===== config.mk =====
export PLATFORM = asap7
export DESIGN_NAME = decode_issue_flat
export DESIGN_NICKNAME = d
export VERILOG_FILES = /design/src/rtl/cpu_pkg.sv /design/src/rtl/decode_issue_if.sv /design/src/rtl/decode_issue_imm_gen.sv /design/src/rtl/decode_issue.sv /design/src/flat_wrapper.sv
export SDC_FILE = /design/constraint.sdc
export NUM_CORES = 1
export LEC_CHECK = 0
export BUFFER_PORTS_ARGS = -buffer_cell BUFx2_ASAP7_75t_R
export CAP_MARGIN = 20
export CORE_MARGIN = 2
export CORE_UTILIZATION = 35
export CORNER = BC
export DETAILED_ROUTE_END_ITERATION = 7
export SYNTH_ARGS = -nofsm -noshare
export SYNTH_HDL_FRONTEND = slang
export SYNTH_SLANG_ARGS = --single-unit

===== constraint.sdc =====
# times in ps, capacitances in fF
create_clock -name i_clk -period 390 [get_ports i_clk]
set_input_delay 19.5 -clock i_clk [delete_from_list [all_inputs] [get_ports i_clk]]
set_output_delay 19.5 -clock i_clk [all_outputs]
set_load 2 [all_outputs]

===== src/rtl/cpu_pkg.sv =====
// Shared CPU definitions: opcode constants, immediate-type encodings, the
// registered execute bundle and the operand-forwarding helper.
package cpu_pkg;

  // Major opcodes understood by the decode/issue stage.
  typedef enum logic [6:0] {
    OPC_OP     = 7'b0110011,
    OPC_OP_IMM = 7'b0010011,
    OPC_LUI    = 7'b0110111,
    OPC_AUIPC  = 7'b0010111,
    OPC_LOAD   = 7'b0000011,
    OPC_STORE  = 7'b0100011
  } opcode_e;

  // Which immediate, if any, drives the B operand.
  typedef enum logic [1:0] {
    IMM_NONE,
    IMM_I,
    IMM_S,
    IMM_U
  } imm_type_e;

  localparam logic [4:0] REG_ZERO = 5'd0;

  // Everything the execute stage receives alongside o_ex_valid.
  typedef struct packed {
    logic [31:0] in_a;
    logic [31:0] in_b;
    logic [31:0] store_data;
    logic [2:0]  funct3;
    logic [6:0]  funct7;
    logic        alu_en;
    logic        alu_imm;
    logic [4:0]  rd;
    logic        we;
    logic        load;
    logic        store;
    logic        illegal;
  } ex_bundle_t;

  // Youngest producer wins: memory stage over writeback over the register
  // file. x0 is hard-wired to zero even if a stage claims to write it.
  function automatic logic [31:0] fwd_operand(
    input logic [4:0]  rs,
    input logic [31:0] rf_data,
    input logic        mem_we,
    input logic [4:0]  mem_rd,
    input logic [31:0] mem_data,
    input logic        wb_we,
    input logic [4:0]  wb_rd,
    input logic [31:0] wb_data
  );
    if (rs == REG_ZERO)                return '0;
    else if (mem_we && (mem_rd == rs)) return mem_data;
    else if (wb_we && (wb_rd == rs))   return wb_data;
    else                               return rf_data;
  endfunction

endpackage


===== src/rtl/decode_issue_if.sv =====
// Decode-to-execute issue channel: registered operands/controls plus the
// execute stage's ready.
interface decode_issue_if;
  import cpu_pkg::*;

  logic        i_ex_ready;
  logic        o_ex_valid;
  logic [31:0] o_ex_in_a;
  logic [31:0] o_ex_in_b;
  logic [2:0]  o_ex_funct3;
  logic [6:0]  o_ex_funct7;
  logic        o_ex_alu_en;
  logic        o_ex_alu_imm;
  logic [4:0]  o_ex_rd;
  logic        o_ex_we;
  logic        o_ex_load;
  logic        o_ex_store;
  logic [31:0] o_ex_store_data;
  logic        o_ex_illegal;

  modport master (
    input  i_ex_ready,
    output o_ex_valid, o_ex_in_a, o_ex_in_b, o_ex_funct3, o_ex_funct7,
           o_ex_alu_en, o_ex_alu_imm, o_ex_rd, o_ex_we, o_ex_load,
           o_ex_store, o_ex_store_data, o_ex_illegal
  );

  modport slave (
    output i_ex_ready,
    input  o_ex_valid, o_ex_in_a, o_ex_in_b, o_ex_funct3, o_ex_funct7,
           o_ex_alu_en, o_ex_alu_imm, o_ex_rd, o_ex_we, o_ex_load,
           o_ex_store, o_ex_store_data, o_ex_illegal
  );
endinterface


===== src/rtl/decode_issue_imm_gen.sv =====
// Immediate generator: extracts the sign-extended I/S immediates and the
// upper U immediate from a raw instruction word.
module imm_gen (
  input  logic [31:0] i_inst,
  output logic [31:0] o_imm_i,
  output logic [31:0] o_imm_s,
  output logic [31:0] o_imm_u
);
  assign o_imm_i = {{20{i_inst[31]}}, i_inst[31:20]};
  assign o_imm_s = {{20{i_inst[31]}}, i_inst[31:25], i_inst[11:7]};
  assign o_imm_u = {i_inst[31:12], 12'h000};
endmodule


===== src/rtl/decode_issue.sv =====
// Decode/issue stage: decodes the offered instruction, forwards operands,
// detects load-use hazards and registers one instruction toward execute.
module decode_issue
  import cpu_pkg::*;
(
  input  logic        i_clk,
  input  logic        i_rst,
  input  logic        i_flush,
  input  logic        i_if_valid,
  input  logic [31:0] i_if_inst,
  input  logic [31:0] i_if_pc,
  output logic        o_if_ready,
  output logic [4:0]  o_rs1_addr,
  output logic [4:0]  o_rs2_addr,
  input  logic [31:0] i_rs1_data,
  input  logic [31:0] i_rs2_data,
  input  logic        i_fwd_mem_we,
  input  logic [4:0]  i_fwd_mem_rd,
  input  logic [31:0] i_fwd_mem_data,
  input  logic        i_fwd_wb_we,
  input  logic [4:0]  i_fwd_wb_rd,
  input  logic [31:0] i_fwd_wb_data,
  decode_issue_if.master ex
);

  logic [6:0]  w_opcode;
  logic [4:0]  w_rd;
  logic [2:0]  w_funct3;
  logic [31:0] w_imm_i;
  logic [31:0] w_imm_s;
  logic [31:0] w_imm_u;
  logic [31:0] w_rs1_val;
  logic [31:0] w_rs2_val;
  logic        w_uses_rs1;
  logic        w_uses_rs2;
  imm_type_e   w_imm_type;
  ex_bundle_t  w_dec;
  logic        w_load_use;
  logic        w_advance;
  logic        w_accept;

  logic        r_valid;
  ex_bundle_t  r_ex;

  assign w_opcode   = i_if_inst[6:0];
  assign w_rd       = i_if_inst[11:7];
  assign w_funct3   = i_if_inst[14:12];
  assign o_rs1_addr = i_if_inst[19:15];
  assign o_rs2_addr = i_if_inst[24:20];

  imm_gen u_imm_gen (
    .i_inst  (i_if_inst),
    .o_imm_i (w_imm_i),
    .o_imm_s (w_imm_s),
    .o_imm_u (w_imm_u)
  );

  assign w_rs1_val = fwd_operand(o_rs1_addr, i_rs1_data,
                                 i_fwd_mem_we, i_fwd_mem_rd, i_fwd_mem_data,
                                 i_fwd_wb_we, i_fwd_wb_rd, i_fwd_wb_data);
  assign w_rs2_val = fwd_operand(o_rs2_addr, i_rs2_data,
                                 i_fwd_mem_we, i_fwd_mem_rd, i_fwd_mem_data,
                                 i_fwd_wb_we, i_fwd_wb_rd, i_fwd_wb_data);

  // Decode the offered instruction into the execute bundle.
  always_comb begin
    // NOTE: every output of this block gets a default first, so no path can
    // leave a signal unassigned and infer a latch.
    w_dec      = '0;
    w_uses_rs1 = 1'b0;
    w_uses_rs2 = 1'b0;
    w_imm_type = IMM_NONE;
    case (w_opcode)
      OPC_OP: begin
        w_uses_rs1     = 1'b1;
        w_uses_rs2     = 1'b1;
        w_dec.alu_en   = 1'b1;
        w_dec.in_a     = w_rs1_val;
        w_dec.in_b     = w_rs2_val;
        w_dec.funct3   = w_funct3;
        w_dec.funct7   = i_if_inst[31:25];
        w_dec.rd       = w_rd;
        w_dec.we       = (w_rd != REG_ZERO);
      end
      OPC_OP_IMM: begin
        w_uses_rs1     = 1'b1;
        w_imm_type     = IMM_I;
        w_dec.alu_en   = 1'b1;
        w_dec.alu_imm  = 1'b1;
        w_dec.in_a     = w_rs1_val;
        w_dec.funct3   = w_funct3;
        // Only shifts carry a meaningful funct7; ADDI with imm[10] set must
        // not turn into a subtract.
        w_dec.funct7   = ((w_funct3 == 3'b001) || (w_funct3 == 3'b101))
                         ? i_if_inst[31:25] : 7'd0;
        w_dec.rd       = w_rd;
        w_dec.we       = (w_rd != REG_ZERO);
      end
      OPC_LUI: begin
        w_imm_type     = IMM_U;
        w_dec.rd       = w_rd;
        w_dec.we       = (w_rd != REG_ZERO);
      end
      OPC_AUIPC: begin
        w_imm_type     = IMM_U;
        w_dec.in_a     = i_if_pc;
        w_dec.rd       = w_rd;
        w_dec.we       = (w_rd != REG_ZERO);
      end
      OPC_LOAD: begin
        w_uses_rs1     = 1'b1;
        w_imm_type     = IMM_I;
        w_dec.in_a     = w_rs1_val;
        w_dec.funct3   = w_funct3;
        w_dec.load     = 1'b1;
        w_dec.rd       = w_rd;
        w_dec.we       = (w_rd != REG_ZERO);
      end
      OPC_STORE: begin
        w_uses_rs1       = 1'b1;
        w_uses_rs2       = 1'b1;
        w_imm_type       = IMM_S;
        w_dec.in_a       = w_rs1_val;
        w_dec.funct3     = w_funct3;
        w_dec.store      = 1'b1;
        w_dec.store_data = w_rs2_val;
      end
      default: begin
        w_dec.illegal  = 1'b1;
      end
    endcase
    case (w_imm_type)
      IMM_I:   w_dec.in_b = w_imm_i;
      IMM_S:   w_dec.in_b = w_imm_s;
      IMM_U:   w_dec.in_b = w_imm_u;
      default: ;
    endcase
  end

  // A load still sitting in the output register cannot forward its data yet.
  assign w_load_use = r_valid && r_ex.load && (r_ex.rd != REG_ZERO) &&
                      ((w_uses_rs1 && (o_rs1_addr == r_ex.rd)) ||
                       (w_uses_rs2 && (o_rs2_addr == r_ex.rd)));

  assign w_advance  = !r_valid || ex.i_ex_ready;
  assign w_accept   = i_if_valid && !w_load_use;
  assign o_if_ready = w_advance && !w_load_use && !i_flush && !i_rst;

  // Output register: reset/flush kill it, otherwise load or bubble on advance.
  always_ff @(posedge i_clk) begin
    // NOTE: state is updated with non-blocking assignments so every register
    // samples pre-edge values, independent of statement order.
    if (i_rst) begin
      r_valid <= 1'b0;
      r_ex    <= '0;
    end else if (i_flush) begin
      r_valid <= 1'b0;
    end else if (w_advance) begin
      r_valid <= w_accept;
      if (w_accept) r_ex <= w_dec;
    end
  end

  assign ex.o_ex_valid      = r_valid;
  assign ex.o_ex_in_a       = r_ex.in_a;
  assign ex.o_ex_in_b       = r_ex.in_b;
  assign ex.o_ex_funct3     = r_ex.funct3;
  assign ex.o_ex_funct7     = r_ex.funct7;
  assign ex.o_ex_alu_en     = r_ex.alu_en;
  assign ex.o_ex_alu_imm    = r_ex.alu_imm;
  assign ex.o_ex_rd         = r_ex.rd;
  assign ex.o_ex_we         = r_ex.we;
  assign ex.o_ex_load       = r_ex.load;
  assign ex.o_ex_store      = r_ex.store;
  assign ex.o_ex_store_data = r_ex.store_data;
  assign ex.o_ex_illegal    = r_ex.illegal;

endmodule


===== src/flat_wrapper.sv =====
// flat-port wrapper written by rule: the top's interface ports become plain ports
module decode_issue_flat import cpu_pkg::*;
  (i_clk, i_rst, i_flush, i_if_valid, i_if_inst, i_if_pc, o_if_ready, o_rs1_addr, o_rs2_addr, i_rs1_data, i_rs2_data, i_fwd_mem_we, i_fwd_mem_rd, i_fwd_mem_data, i_fwd_wb_we, i_fwd_wb_rd, i_fwd_wb_data, ex_i_ex_ready, ex_o_ex_valid, ex_o_ex_in_a, ex_o_ex_in_b, ex_o_ex_funct3, ex_o_ex_funct7, ex_o_ex_alu_en, ex_o_ex_alu_imm, ex_o_ex_rd, ex_o_ex_we, ex_o_ex_load, ex_o_ex_store, ex_o_ex_store_data, ex_o_ex_illegal);
  decode_issue_if ex_i ();
  input  logic i_clk;
  input  logic i_rst;
  input  logic i_flush;
  input  logic i_if_valid;
  input  logic [31:0] i_if_inst;
  input  logic [31:0] i_if_pc;
  output logic o_if_ready;
  output logic [4:0] o_rs1_addr;
  output logic [4:0] o_rs2_addr;
  input  logic [31:0] i_rs1_data;
  input  logic [31:0] i_rs2_data;
  input  logic i_fwd_mem_we;
  input  logic [4:0] i_fwd_mem_rd;
  input  logic [31:0] i_fwd_mem_data;
  input  logic i_fwd_wb_we;
  input  logic [4:0] i_fwd_wb_rd;
  input  logic [31:0] i_fwd_wb_data;
  input wire logic [$bits(ex_i.i_ex_ready)-1:0] ex_i_ex_ready;
  output wire logic [$bits(ex_i.o_ex_valid)-1:0] ex_o_ex_valid;
  output wire logic [$bits(ex_i.o_ex_in_a)-1:0] ex_o_ex_in_a;
  output wire logic [$bits(ex_i.o_ex_in_b)-1:0] ex_o_ex_in_b;
  output wire logic [$bits(ex_i.o_ex_funct3)-1:0] ex_o_ex_funct3;
  output wire logic [$bits(ex_i.o_ex_funct7)-1:0] ex_o_ex_funct7;
  output wire logic [$bits(ex_i.o_ex_alu_en)-1:0] ex_o_ex_alu_en;
  output wire logic [$bits(ex_i.o_ex_alu_imm)-1:0] ex_o_ex_alu_imm;
  output wire logic [$bits(ex_i.o_ex_rd)-1:0] ex_o_ex_rd;
  output wire logic [$bits(ex_i.o_ex_we)-1:0] ex_o_ex_we;
  output wire logic [$bits(ex_i.o_ex_load)-1:0] ex_o_ex_load;
  output wire logic [$bits(ex_i.o_ex_store)-1:0] ex_o_ex_store;
  output wire logic [$bits(ex_i.o_ex_store_data)-1:0] ex_o_ex_store_data;
  output wire logic [$bits(ex_i.o_ex_illegal)-1:0] ex_o_ex_illegal;
  assign ex_i.i_ex_ready = ex_i_ex_ready;
  assign ex_o_ex_valid = ex_i.o_ex_valid;
  assign ex_o_ex_in_a = ex_i.o_ex_in_a;
  assign ex_o_ex_in_b = ex_i.o_ex_in_b;
  assign ex_o_ex_funct3 = ex_i.o_ex_funct3;
  assign ex_o_ex_funct7 = ex_i.o_ex_funct7;
  assign ex_o_ex_alu_en = ex_i.o_ex_alu_en;
  assign ex_o_ex_alu_imm = ex_i.o_ex_alu_imm;
  assign ex_o_ex_rd = ex_i.o_ex_rd;
  assign ex_o_ex_we = ex_i.o_ex_we;
  assign ex_o_ex_load = ex_i.o_ex_load;
  assign ex_o_ex_store = ex_i.o_ex_store;
  assign ex_o_ex_store_data = ex_i.o_ex_store_data;
  assign ex_o_ex_illegal = ex_i.o_ex_illegal;
  decode_issue u_core (.i_clk(i_clk), .i_rst(i_rst), .i_flush(i_flush), .i_if_valid(i_if_valid), .i_if_inst(i_if_inst), .i_if_pc(i_if_pc), .o_if_ready(o_if_ready), .o_rs1_addr(o_rs1_addr), .o_rs2_addr(o_rs2_addr), .i_rs1_data(i_rs1_data), .i_rs2_data(i_rs2_data), .i_fwd_mem_we(i_fwd_mem_we), .i_fwd_mem_rd(i_fwd_mem_rd), .i_fwd_mem_data(i_fwd_mem_data), .i_fwd_wb_we(i_fwd_wb_we), .i_fwd_wb_rd(i_fwd_wb_rd), .i_fwd_wb_data(i_fwd_wb_data), .ex(ex_i));
endmodule

# --- Yosys cells after proc, flatten, opt, wreduce, memory -nomap -nowiden ---
# Index checks and enable logic that the tools add are counted.
totals:
  reg_bits: 118
  in_bits: 209
  out_inout_bits: 129
  word_cells: 84
op_classes:
  eq_ne: 17
  muxes: 21
  bitwise_logic: 1
  n_reduce_logical: 32
op_table:
  columns: ["op", "n"]
  rows:
  - ["32-bit two-way mux", 8]
  - ["32-bit one-hot mux with 3 select lines", 1]
  - ["32-bit one-hot mux with 2 select lines", 1]
  - ["5-bit == test", 6]
  - ["7-bit by 6-bit == test with 1-bit output, second input constant", 3]
  - ["8-bit one-hot mux with 2 select lines", 1]
  - ["7-bit by 5-bit == test with 1-bit output, second input constant", 2]
  - ["1-bit logical AND", 13]
  - ["5-bit logical NOT", 2]
  - ["5-bit nonzero test", 2]
  - ["2-bit OR reduction", 4]
  - ["7-bit by 2-bit == test with 1-bit output, second input constant", 1]
  - ["7-bit two-way mux", 1]
  - ["1-bit two-way mux", 6]
  - ["6-bit two-way mux", 1]
  - ["2-bit one-hot mux with 3 select lines", 1]
  - ["6-bit OR reduction", 1]
  - ["5-bit OR reduction", 1]
  - ["2-bit == test, second input constant", 2]
  - ["1-bit logical NOT", 4]
  - ["4-bit OR reduction", 1]
  - ["3-bit by 1-bit == test with 1-bit output, second input constant", 1]
  - ["3-bit == test, second input constant", 1]
  - ["1-bit logical OR", 3]
  - ["other kinds (4)", 4]

# --- Depth between registers and ports, before layout ---
# Gate-level depths: netlist (run 1).
logic_depth:
  depth_word: 10
  mapped_depth: 10

# --- Modules after synthesis ---
# From an unflattened synthesis (run 1), not the netlist that was laid out.
unflattened:
  hier_cells: 1170
  area_unflattened_um2: 131.643
by_module_without_submodules:
  columns: ["module", "instances", "cells_per_inst", "area_each_um2", "seq_area_each_um2"]
  rows:
  - ["decode_issue", 1, 1073, 124.601, 34.409]
  - ["imm_gen", 1, 97, 7.042, 0.000]

# --- Least setup slack after synthesis (run 1) ---
# No wires, ideal clock.
synth_timing:
  path_kind: "register -> register"
  from: "reg u_core.r_ex (netlist bit u_core.ex.o_ex_rd[4])"
  to: "reg u_core.r_ex (netlist bit u_core.ex.o_ex_in_b[29])"
  setup_time_ps: 12.7
  arrival_time_ps: 204.0
  setup_slack_ps: 173.3
  path_stages_with_launch: 10
  n_path_buf: 3
  synth_period_minus_slack_ps: 216.7
  cell_sequence: "DFFHQNx1 -> INVx1 -> OR5x1 -> AND4x1 -> BUFx2 -> AO21x2 -> BUFx12f -> BUFx12f -> AOI211x1 -> AOI211x1"
synth_between:
  elab_chain_cells: 7
  word_cells_on_any_way: 11
  classes_between: "2 x eq/ne; 9 x reduce/logical"
synth_rtl:
  columns: ["item", "line", "rtl"]
  rows:
  - ["start: declaration", "decode_issue.sv:43", "ex_bundle_t r_ex;"]
  - ["start signal: assignment", "decode_issue.sv:160", "if (w_accept) r_ex <= w_dec;"]
  - ["5-bit == test, on equally long branches", "decode_issue.sv:142, decode_issue.sv:143", null]
  - ["1-bit logical AND, on equally long branches", "decode_issue.sv:142, decode_issue.sv:143", null]
  - ["1-bit logical OR", "decode_issue.sv:142", "((w_uses_rs1 && (o_rs1_addr == r_ex.rd)) ||"]
  - ["1-bit logical AND (*)", "decode_issue.sv:141", "assign w_load_use = r_valid && r_ex.load && (r_ex.rd != REG_ZERO) &&"]
  - ["1-bit logical NOT (*)", "decode_issue.sv:146", "assign w_accept = i_if_valid && !w_load_use;"]
  - ["1-bit logical AND (*)", "decode_issue.sv:146", null]
  - ["3-bit AND reduction (no source line) (*)", null, null]
# Every way passes the cells marked *; elsewhere a longest branch is shown, timed or not.
# A chain may end at the register's enable or synchronous reset.

# --- Worst setup path in the final report (run 1) ---
layout_timing:
  from: "reg u_core.r_ex (netlist bit u_core.ex.o_ex_rd[4])"
  to: "reg u_core.r_ex (netlist bit u_core.ex.o_ex_store_data[6])"
# The elaborated chain is that of the path after synthesis.

==> results by group, run 1 <==
Timing
  – Slew headroom: 0.4625
  – Endpoints failing hold: 0
  – Crit share post-route: 0.8128
  – TNS Setup: 0 ps
  – Finish-stage setup viols: 0
  – RSZ-0062 raised after global routing: no
  – Final Max Tran Viols: 0
  – Worst Skew: between 3 and 4 ps
  – Least-Margin Pin Slew: about 170 ps
  – Setup ws final: 73.03 ps
  – Fmax: 3155 MHz
  – Min Tclk post-route: 317.0 ps

Setup path
  – CP Buf/Inv Count: 3
  – Worst path required time: 447 ps
  – Setup CP Type: flip-flop to flip-flop
  – Worst setup SP type: flip-flop
  – Critical path cell sequence: INVx1 -> OR5x1 -> AND4x1 -> AO21x2 -> BUFx3 -> NAND2x1 -> OAI22x1 -> BUFx2
  – Slowest-stage cell, CP: NAND2x1
  – Top delay family on crit path: simple AND/OR/NAND/NOR gates
  – Largest stage delay on the critical path: between 50 and 60 ps
  – Worst EP arrival: 374 ps
  – Critical Path Sink Type: flip-flop
  – CP max FO: 43

Clock tree
  – TritonCTS Sinks: around 120
  – Root buf cell: BUFx4
  – Num CTS Buffers: 17
  – Post-CTS setup buffer count: 0
  – Max H-tree Level: 4
  – Clk buf depth: 2
  – Worst skew pair latency: 63 ps
  – Clock Pin Slew Worst Setup and Hold Paths: ~11 ps
  – Post-cts sizing count: 0
  – Clock tree from TritonCTS: done

Power and ir drop
  – Switch share: 0.2621
  – VDD IR max: 0.003746 V
  – Sequential share of power: 0.332
  – Sw Pwr: 387.0 uW
  – Combinational power share: 0.217
  – Power per Cell Area: 9097 mW/mm^2
  – Leakage Power: 0.1019 uW
  – Internal: about 1100 uW
  – Clock share of power: 0.452

Synthesis
  – Unique masters post-synth: 40
  – Largest cells by area after synthesis: DFFHQNx1 (28%), OA21x2 (7.3%), AOI211x1 (6.2%), OA211x2 (4.9%), INVx1 (4.7%)
  – YS warnings: 1
  – Share of the synthesized area in the top cell type: 0.2844
  – Mapped Area: between 100 and 150 sq um
  – Synth area leader: DFFHQNx1
  – Syn_nets: approximately 1,200
  – Flops & latches, synth: 118
  – Gate Count Post-Synth: just under 1,000
  – Synthesized area per cell: 0.1239 sq um
  – Post-synthesis sequential area ratio: 0.2844

Finish
  – Area of the multi-input gates: 72.00 sq um
  – Layout area overhead: 34.19%
  – Antenna diodes: 0
  – Share of layout cells above drive strength 1: 0.5780
  – Fill count: about 1,900
  – Design area: about 160 sq um
  – Register Area: approximately 34 sq um
  – Fin nets: 1,644

Global route
  – Largest net degree at the start of global routing: 73
  – Total gr overflow: 0
  – Vias in the first global route: roughly 11,000
  – Wire length of the first global-routing pass: around 7.0 mm
  – Total GRT Usage: 0.1138

Outcome
  – Status: completed

Placement
  – RePlAce Congestion: 0.5948
  – Pre-CTS setup slack: 79.38 ps
  – Placed cell areas: 142.4 sq um
  – HPWL Detailed: 3.771 mm
  – I/O Buffers: 337

Detailed routing
  – DR vias: approximately 12,000
  – DRC viols: 0
  – Drt initial violations: 184
  – Drt pass-1 iters: 4
  – Vias per cell: 7.602
  – Routed length per instance: ~3.1 microns
  – ANT nets after route: 0
  – WL final: ~5 mm

Floorplanning
  – Die Height: 22.59 microns
  – Die Wd: 22.59 microns
  – Core area: 340.1 sq um
  – Initial Util: 0.3557
  – Row cnt: 68
  – Die area: about 500 sq um
  – Io pins: 338

Job
  – Max_cap viols: 0

Hold path
  – Worst hold-check path type: primary input to flip-flop
-- tightest hold or removal path: stages --
cell      delay, ps
BUFx2            18
AND2x2           20
AOI211x1          8
AOI211x1          8
-- power by group through the flow --
| stage | clock network [uW] | logic [uW] | registers [uW] |
|---|---|---|---|
| global placement | 0 | 279 | 503 |
| finish | 667 | 320 | 490 |
| detailed placement | 0 | 281 | 503 |
| CTS | 669 | 319 | 490 |
| floorplan | 0 | 187 | 502 |
| global route | 685 | 333 | 490 |
-- kinds of logic (layout without fill, tap and decap cells) --
| kind of cell | after synthesis | in the layout | synth area share |
|---|---|---|---|
| buffers and inverters | 229 | 701 | 0.1204 |
| DFF | 118 | 118 | 0.2844 |
| AOI/OAI and AO/OA | 362 | 362 | 0.3770 |
| and+or+nand+nor | 235 | 235 | 0.1755 |
| xor gates and xnor gates | 32 | 32 | 0.04267 |
-- cell type report --
class,instances,area share
Multi-Input combinational cell,629,0.4435
Clock inverter,6,0.002874
Timing Repair Buffer,540,0.2454
Inverter,129,0.03485
Tap cell,136,0.02443
Sequential cell,118,0.2120
Clock buffer,26,0.03700
-- per-stage QoR --
step	utilization	power [uW]	hold slack, ps	std cells
6_report	0.4774	1477	3.745	1584
5_1_grt	0.4774	1509	0.08657	1584
3_3_place_gp	0.4180	782.8	36.28	1366
4_1_cts	0.4771	1478	0.2713	1583
3_5_place_dp	0.4187	784.3	35.96	1367
2_1_floorplan	-	688.9	24.07	976
-- cell usage in the layout (no fill, tap or decap), types with 36 or more instances in the layout --
cell	count
OA211x2	51
AO21x1	60
AO32x1	47
OR3x1	36
INVx1	128
DFFHQNx1	118
AND3x1	45
NAND2x1	55
BUFx2	523
OA21x2	86
AOI211x1	43
-- registers in the layout, summed over array words and instances (netlist names) --
name and count:
u_core.ex.o_ex_alu_en 1, u_core.ex.o_ex_alu_imm 1, u_core.ex.o_ex_funct3 3, u_core.ex.o_ex_funct7 7, u_core.ex.o_ex_illegal 1, u_core.ex.o_ex_in_a 32, u_core.ex.o_ex_in_b 32, u_core.ex.o_ex_load 1
u_core.ex.o_ex_rd 5, u_core.ex.o_ex_store 1, u_core.ex.o_ex_store_data 32, u_core.ex.o_ex_valid 1, u_core.ex.o_ex_we 1
-- path summary, 6_finish.rpt --
path	to	slack, ps	start	cells after the start
worst max-delay path	u_core.ex.o_ex_store_data[6]	73	u_core.ex.o_ex_rd[4]	8
worst min-delay path	u_core.ex.o_ex_in_b[15]	4	i_if_inst[15]	4
worst max register to register	u_core.ex.o_ex_store_data[6]	73	u_core.ex.o_ex_rd[4]	8
worst min register to register	u_core.ex.o_ex_store_data[0]	38	u_core.ex.o_ex_store_data[0]	1
-- layer usage --
| metal | wire (microns) | vias up | track usage | share of wire |
|---|---|---|---|---|
| M5 | 331 | 4 | 0.04528 | 0.066 |
| M7 | 0 | - | 0 | 0 |
| M2 | 1815 | 6425 | 0.2454 | 0.36 |
| M1 | - | 4390 | - | - |
| M4 | 707 | 226 | 0.05922 | 0.14 |
| M6 | 0 | 0 | 0 | 0 |
| M3 | 2126 | 996 | 0.2091 | 0.43 |
-- timing repair --
item,in CTS,in global routing
endpoints found under the setup margin,0,0
hold buffers,184,1
endpoints found under the hold margin,108,1
-- cells in the mapped netlist, drive strengths merged --
| cell type | instances |
|---|---|
| AO21 | 64 |
| OA22 | 2 |
| AO211 | 19 |
| AND3 | 45 |
| AOI221 | 4 |
| OAI21 | 9 |
| XOR2 | 21 |
| OR4 | 11 |
| BUF | 100 |
| AO33 | 1 |
| XNOR2 | 11 |
| AO32 | 47 |
| NOR2 | 9 |
| INV | 129 |
| NAND2 | 56 |
| OA211 | 51 |
| AO221 | 16 |
| OR5 | 4 |
| NOR3 | 1 |
| DFFHQN | 118 |
| OR2 | 32 |
| OA21 | 86 |
| OAI22 | 9 |
| AO22 | 3 |
| AND2 | 31 |
| AND4 | 8 |
| OR3 | 37 |
| OA31 | 5 |
| AOI211 | 43 |
| AOI21 | 3 |
| NAND3 | 1 |
Power figures use the tool's default switching activity.
==> inputs of run 2 (changes only) <==
clock period = 260 ps   (was 390 ps; I/O delays follow)
==> results by group, run 2 (synthesis results as in run 1) <==
Finish
  – Fill count: 1,876 (+1.0%)
  – Area of the multi-input gates: 72.11 sq um (+0.16%)
  – Commonest non-fill, non-tap cell in the layout: BUFx2
  – Layout area overhead: 42.11%
  – Share of layout cells above drive strength 1: 0.6096 (+0.03158)
  – Util after Layout: 0.5055 (+0.02817)
  – Commonest cells after routing, fill and taps aside: BUFx2 (607), INVx1 (128), DFFHQNx1 (118)
  – Antenna diodes: 0 (unchanged)
  – Register Area: 34.41 sq um (unchanged)
  – Fin nets: 1,758 (+6.9%)

Hold path
  – Hold depth: 4 (unchanged)
  – Worst Hold End: u_core.ex.o_ex_in_a[15]
  – Worst hold-check path type: primary input to flip-flop
  – Hold_sp: i_fwd_wb_data[15]

Timing
  – Endpoints failing hold: 0 (unchanged)
  – TNS Setup: 0 ps (unchanged)
  – Worst Skew: 4.107 ps (+0.5510 ps)
  – Final Max Tran Viols: 0 (unchanged)
  – Slew headroom: 0.6670 (+0.2044)
  – Crit share post-route: 0.9992
  – Fmax: 3849 MHz
  – Finish-stage setup viols: 0 (unchanged)
  – Min Tclk post-route: 259.8 ps
  – RSZ-0062 raised after global routing: yes
  – Least-Margin Pin Slew: 106.6 ps (-65.41 ps)

Setup path
  – Reg-to-Reg End: u_core.ex.o_ex_in_a[11]
  – CP max FO: 3 (-93%)
  – Worst setup SP type: flip-flop
  – RR Startpoint: u_core.ex.o_ex_rd[2]
  – Flop-to-flop setup slack: 4 ps (-69 ps)
  – Critical Path Sink Type: primary output
  – Setup CP Type: flip-flop to primary output
  – Worst path required time: 247 ps (-200 ps)
  – Reg2reg path depth: 10 (+2)
  – Worst EP arrival: 247 ps (-127 ps)

Clock tree
  – Clock tree from TritonCTS: done
  – Root buf cell: BUFx4
  – Worst skew pair latency: 63 ps (about the same)
  – Max H-tree Level: 4 (unchanged)
  – Num CTS Buffers: 17 (unchanged)
  – Clk buf depth: 2 (unchanged)
  – Clock Pin Slew Worst Setup and Hold Paths: 11 ps (about the same)
  – TritonCTS Sinks: 118 (unchanged)

Floorplanning
  – Die area: 510.4 sq um (unchanged)
  – Initial Util: 0.3557 (unchanged)
  – Row cnt: 68 (unchanged)
  – Die Wd: 22.59 microns (unchanged)
  – Die Height: 22.59 microns (unchanged)
  – Core area: 340.1 sq um (unchanged)
  – Io pins: 338 (unchanged)

Placement
  – I/O Buffers: 337 (unchanged)
  – RePlAce Congestion: 0.5880 (-1.1%)
  – HPWL Detailed: 3.858 mm (+2.3%)

Global route
  – Total gr overflow: 0 (unchanged)
  – Wire length of the first global-routing pass: 7.269 mm (+3.5%)
  – Total GRT Usage: 0.1167 (+0.002919)
  – Vias in the first global route: 11,520 (+5.8%)
  – Largest net degree at the start of global routing: 44 (-40%)

Detailed routing
  – DR vias: 12,670 (+5.2%)
  – DRC viols: 0 (unchanged)
  – Drt initial violations: 229 (+24%)
  – Drt pass-1 iters: 4 (unchanged)
  – Vias per cell: 7.471 (-1.7%)
  – ANT nets after route: 0 (unchanged)
  – Routed length per instance: 3.025 microns (-3.8%)
  – WL final: 5.131 mm (+3.0%)

Outcome
  – Status: completed

Power and ir drop
  – Tot Pwr: 2225 uW (+51%)
  – Leakage Power: 0.1104 uW (+8.3%)
  – VDD IR max: 0.005730 V (+53%)
  – Power per Cell Area: 12,940 mW/mm^2 (+42%)

Job
  – Max_cap viols: 0 (unchanged)
[run 2: changes by cell type in the layout (fill, tap and decap cells not counted), moves of 2 or more]
cell,before,now
NAND2x1,55,53
INVx3,5,2
NAND2x2,1,3
BUFx4f,1,4
BUFx3,16,32
BUFx2,523,607
BUFx6f,1,12
[run 2: report_power, final]
group,internal [uW],switching [uW],total (uW)
Sequential,718,17.6,735
Clock,655,310,966
Combinational,277,247,524
Total,1650,575,2220
[run 2: worst max-delay path, stage by stage (launching register included)]
cell	delay, ps
DFFHQNx1	44
XOR2x2	27
AND4x1	22
AO33x2	24
BUFx6f	14
NAND2x2	7
OA211x2	29
BUFx3	15
[run 2: what timing repair did]
| action | CTS | global route |
|---|---|---|
| hold endpoints to repair | 112 | 0 |
| hold buffers | 271 | 0 |
| setup buffers | 2 | 5 |
| cloned | 0 | 1 |
| resized for setup | 4 | 4 |
| endpoints found under the setup margin | 1 | 16 |
| pin swaps | 4 | 2 |
[run 2: worst max-delay path by stage]
stage                               from                             to  slack [ps]
floorplan           u_core.ex.o_ex_rd[4]        u_core.ex.o_ex_in_b[29]          43
CTS                 u_core.ex.o_ex_rd[2]                     o_if_ready          -2
finish              u_core.ex.o_ex_rd[2]                     o_if_ready         0.2
detailed placement  u_core.ex.o_ex_rd[0]   u_core.ex.o_ex_store_data[6]          22
global placement    u_core.ex.o_ex_rd[0]  u_core.ex.o_ex_store_data[10]          24
global route        u_core.ex.o_ex_rd[0]                     o_if_ready          -7
[run 2: layout make-up]
type / instances / share of cell area
multi-input combinational: 629 / 0.4195
timing repair buffer: 654 / 0.2884
sequential: 118 / 0.2002
clock buffer: 28 / 0.03511
inverter: 129 / 0.03291
tap: 136 / 0.02307
clock inverter: 2 / 0.0008481
[run 2: per-layer routing]
| metal | vias to the layer above | wire, microns | global-route usage |
|---|---|---|---|
| M7 | - | 0 | 0 |
| M6 | 0 | 0 | 0 |
| M5 | 0 | 279 | 0.03847 |
| M2 | 6717 | 1846 | 0.2539 |
| M4 | 221 | 743 | 0.05710 |
| M3 | 1117 | 2262 | 0.2214 |
| M1 | 4616 | - | - |
[run 2: per-stage QoR]
stage	std cells	hold slack, ps	setup slack, ps	area (sq um)
global placement	1387	35.00	23.61	145.0
detailed placement	1387	35.43	22.10	145.0
floorplan	976	17.57	43.28	121.0
CTS	1690	0.01450	-1.869	171.2
finish	1696	3.534	0.2123	171.9
global route	1696	0.3265	-7.224	171.9
==> inputs of run 3 (changes only) <==
SYNTH_HIERARCHICAL = 1   (was not set)
SYNTH_MINIMUM_KEEP_SIZE = 0   (was not set)
==> results by group, run 3 <==
Setup path
  – Top delay family on crit path: buffers and inverters
  – Worst EP arrival: 321 ps (+74 ps)
  – Worst path required time: 317 ps (+70 ps)
  – CP Buf/Inv Count: 6 (+4)
  – Largest stage delay on the critical path: 46 ps (+2 ps)
  – Critical path cell sequence: BUFx3 -> BUFx3 -> OAI21x1 -> AO21x1 -> OA21x2 -> BUFx3 -> OAI21x1 -> BUFx10 -> OR4x1 -> BUFx2 -> NAND2x1 -> BUFx2
  – Slowest-stage cell, CP: DFFHQNx2
  – Setup CP Type: flip-flop to flip-flop
  – Crit path top cell by count: BUFx3
  – Critical Path Sink Type: flip-flop
  – Worst setup SP type: flip-flop
  – CP max FO: 49 (+46)

Clock tree
  – Clock Pin Slew Worst Setup and Hold Paths: 12 ps (about the same)
  – Root buf cell: BUFx4
  – Num CTS Buffers: 17 (unchanged)
  – Worst skew pair latency: 63 ps (about the same)
  – Clock tree from TritonCTS: done
  – TritonCTS Sinks: 118 (unchanged)
  – Clk buf depth: 2 (unchanged)
  – Max H-tree Level: 4 (unchanged)

Timing
  – Crit share post-route: 1.013 (+0.01415)
  – Least-Margin Pin Slew: 122.0 ps (+15.47 ps)
  – Worst Skew: 3.991 ps (-0.1167 ps)
  – Finish-stage setup viols: 1 (+1)
  – Setup ws final: -3.465 ps (-3.678 ps)
  – Fmax: 3796 MHz (-1.4%)
  – Endpoints failing hold: 0 (unchanged)
  – Slew headroom: 0.6186 (-0.04835)
  – Min Tclk post-route: 263.5 ps (+3.678 ps)
  – RSZ-0062 raised after global routing: yes
  – Final Max Tran Viols: 0 (unchanged)

Outcome
  – Status: finished, violations left
  – Failing checks: negative setup slack

Synthesis
  – Synthesized area per cell: 0.1125 sq um (-9.2%)
  – Share of the synthesized area in the top cell type: 0.2614 (-0.02306)
  – Synth area leader: DFFHQNx1
  – Largest cells by area after synthesis: DFFHQNx1 (26%), OA211x2 (11%), BUFx2 (9.7%), INVx1 (6.4%), OAI21x1 (6.0%)
  – Gate Count Post-Synth: 1,170 (+20%)
  – Mapped Area: 131.6 sq um (+8.8%)
  – Ys flop type: DFFHQNx1
  – YS warnings: 34 (+33)
  – Top cells by count, synth: INVx1 (192), BUFx2 (176), OA211x2 (121)
  – Ys async rst share: 0 (unchanged)
  – Most instantiated library cell after synthesis: INVx1
  – Post-synthesis sequential area ratio: 0.2614 (-0.02306)
  – Flops & latches, synth: 118 (unchanged)
  – Unique masters post-synth: 35 (-13%)

Global route
  – Vias in the first global route: 12,190 (+5.8%)
  – Wire length of the first global-routing pass: 7.262 mm (about the same)
  – Total gr overflow: 0 (unchanged)
  – Largest net degree at the start of global routing: 50 (+14%)
  – Total GRT Usage: 0.1060 (-0.01071)

Finish
  – Post-Layout Cell Count: 1,825 (+7.6%)
  – Fin nets: 1,879 (+6.9%)
  – Share of layout cells above drive strength 1: 0.5633 (-0.04634)
  – Util after Layout: 0.4825 (-0.02300)
  – Commonest cells after routing, fill and taps aside: BUFx2 (624), INVx1 (192), OA211x2 (121)
  – Commonest non-fill, non-tap cell in the layout: BUFx2
  – Antenna diodes: 0 (unchanged)
  – Layout area overhead: 35.84%

Detailed routing
  – Drt pass-1 iters: 4 (unchanged)
  – DRC viols: 0 (unchanged)
  – WL final: 5.024 mm (-2.1%)
  – ANT nets after route: 0 (unchanged)
  – Routed length per instance: 2.753 microns (-9.0%)
  – Drt initial violations: 293 (+28%)
  – DR vias: 13,020 (+2.8%)
  – Vias per cell: 7.136 (-4.5%)

Floorplanning
  – Die Wd: 23.39 microns (+3.6%)
  – Die Height: 23.39 microns (+3.6%)
  – Core area: 370.6 sq um (+9.0%)
  – Io pins: 338 (unchanged)
  – Die area: 547.2 sq um (+7.2%)
  – Row cnt: 71 (+4.4%)
  – Initial Util: 0.3552 (-0.0005055)

Placement
  – I/O Buffers: 337 (unchanged)
  – RePlAce Congestion: 0.5803 (-1.3%)
  – Dpl cells: 1,499 (+8.1%)
  – Pre-CTS setup slack: 17.18 ps (-4.919 ps)
  – HPWL Detailed: 3.720 mm (-3.6%)

Power and ir drop
  – Leakage Power: 0.1136 uW (+2.9%)
  – VDD IR max: 0.004979 V (-13%)
  – Power per Cell Area: 12,960 mW/mm^2 (+0.19%)
  – Tot Pwr: 2318 uW (+4.2%)

Job
  – Max_cap viols: 0 (unchanged)

Hold path
  – Worst hold-check path type: primary input to flip-flop
run 3: worst register-to-register path, delay by kind of cell, from the launching register on:
kind                   cells  stage delay (ps)
and+or+nand+nor            2               63
DFF                        1               46
buffers and inverters      6              101
AOI/OAI and AO/OA          4               49
run 3: final timing paths:
path                                  from                       endpoint  slack, ps  cells past startpoint
max                   u_core/ex.o_ex_rd[3]         u_core/ex.o_ex_alu_imm         -3                     12
max reg2reg           u_core/ex.o_ex_rd[3]         u_core/ex.o_ex_alu_imm         -3                     12
min reg2reg  u_core/ex.o_ex_store_data[14]  u_core/ex.o_ex_store_data[14]         36                      1
min                         i_rs1_data[17]        u_core/ex.o_ex_in_a[17]          4                      5
run 3: routing by layer:
metal  GRT usage  wire (microns)  vias to the layer above
M3        0.2009            2216                     1021
M5       0.04110             307                        2
M4       0.05152             644                      237
M7             0               0                        -
M1             -               -                     4935
M6             0               0                        0
M2        0.2261            1855                     6828
run 3: area by class of cell:
cell class              count  area, sq um
flip-flops and latches    118        34.42
clock inverters             7       0.9040
inverters                 194        8.515
tie cells                  12       0.5249
fillers                  2010        191.8
clock buffers              25        6.051
well taps                 142        4.141
multi-input cells         657        73.67
repair buffers            670        50.59
run 3: where the power goes:
group | total (uW) | switching (uW) | internal (uW)
registers | 736 | 18.8 | 717
clock network | 1040 | 353 | 690
logic | 540 | 254 | 286
run 3: through the flow:
step / hold WS [ps] / instance area, sq um / TNS (ps)
floorplan: 16.74 / 132.1 / 0
global placement: 33.44 / 150.1 / 0
detailed placement: 33.92 / 150.1 / 0
CTS: 0.2532 / 178.7 / 0
global route: 0.5636 / 178.8 / -6.582
finish: 3.808 / 178.8 / -3.465
run 3: logic make-up (layout without fill, tap and decap cells):
| logic type | count (synthesis) | in the layout | synth area share |
|---|---|---|---|
| other | 1 | 12 | 0.0003323 |
| and+or+nand+nor | 252 | 252 | 0.1724 |
| DFF | 118 | 118 | 0.2614 |
| xor gates and xnor gates | 24 | 24 | 0.02924 |
| AOI/OAI and AO/OA | 381 | 381 | 0.3565 |
| buffers and inverters | 394 | 896 | 0.1801 |
run 3: what timing repair did:
action / in CTS / in global routing
hold endpoints to repair: 116 / 0
setup buffers: 6 / 0
pin swaps: 5 / 1
setup endpoints to repair: 1 / 34
resized for setup: 3 / 4
hold buffers: 288 / 0
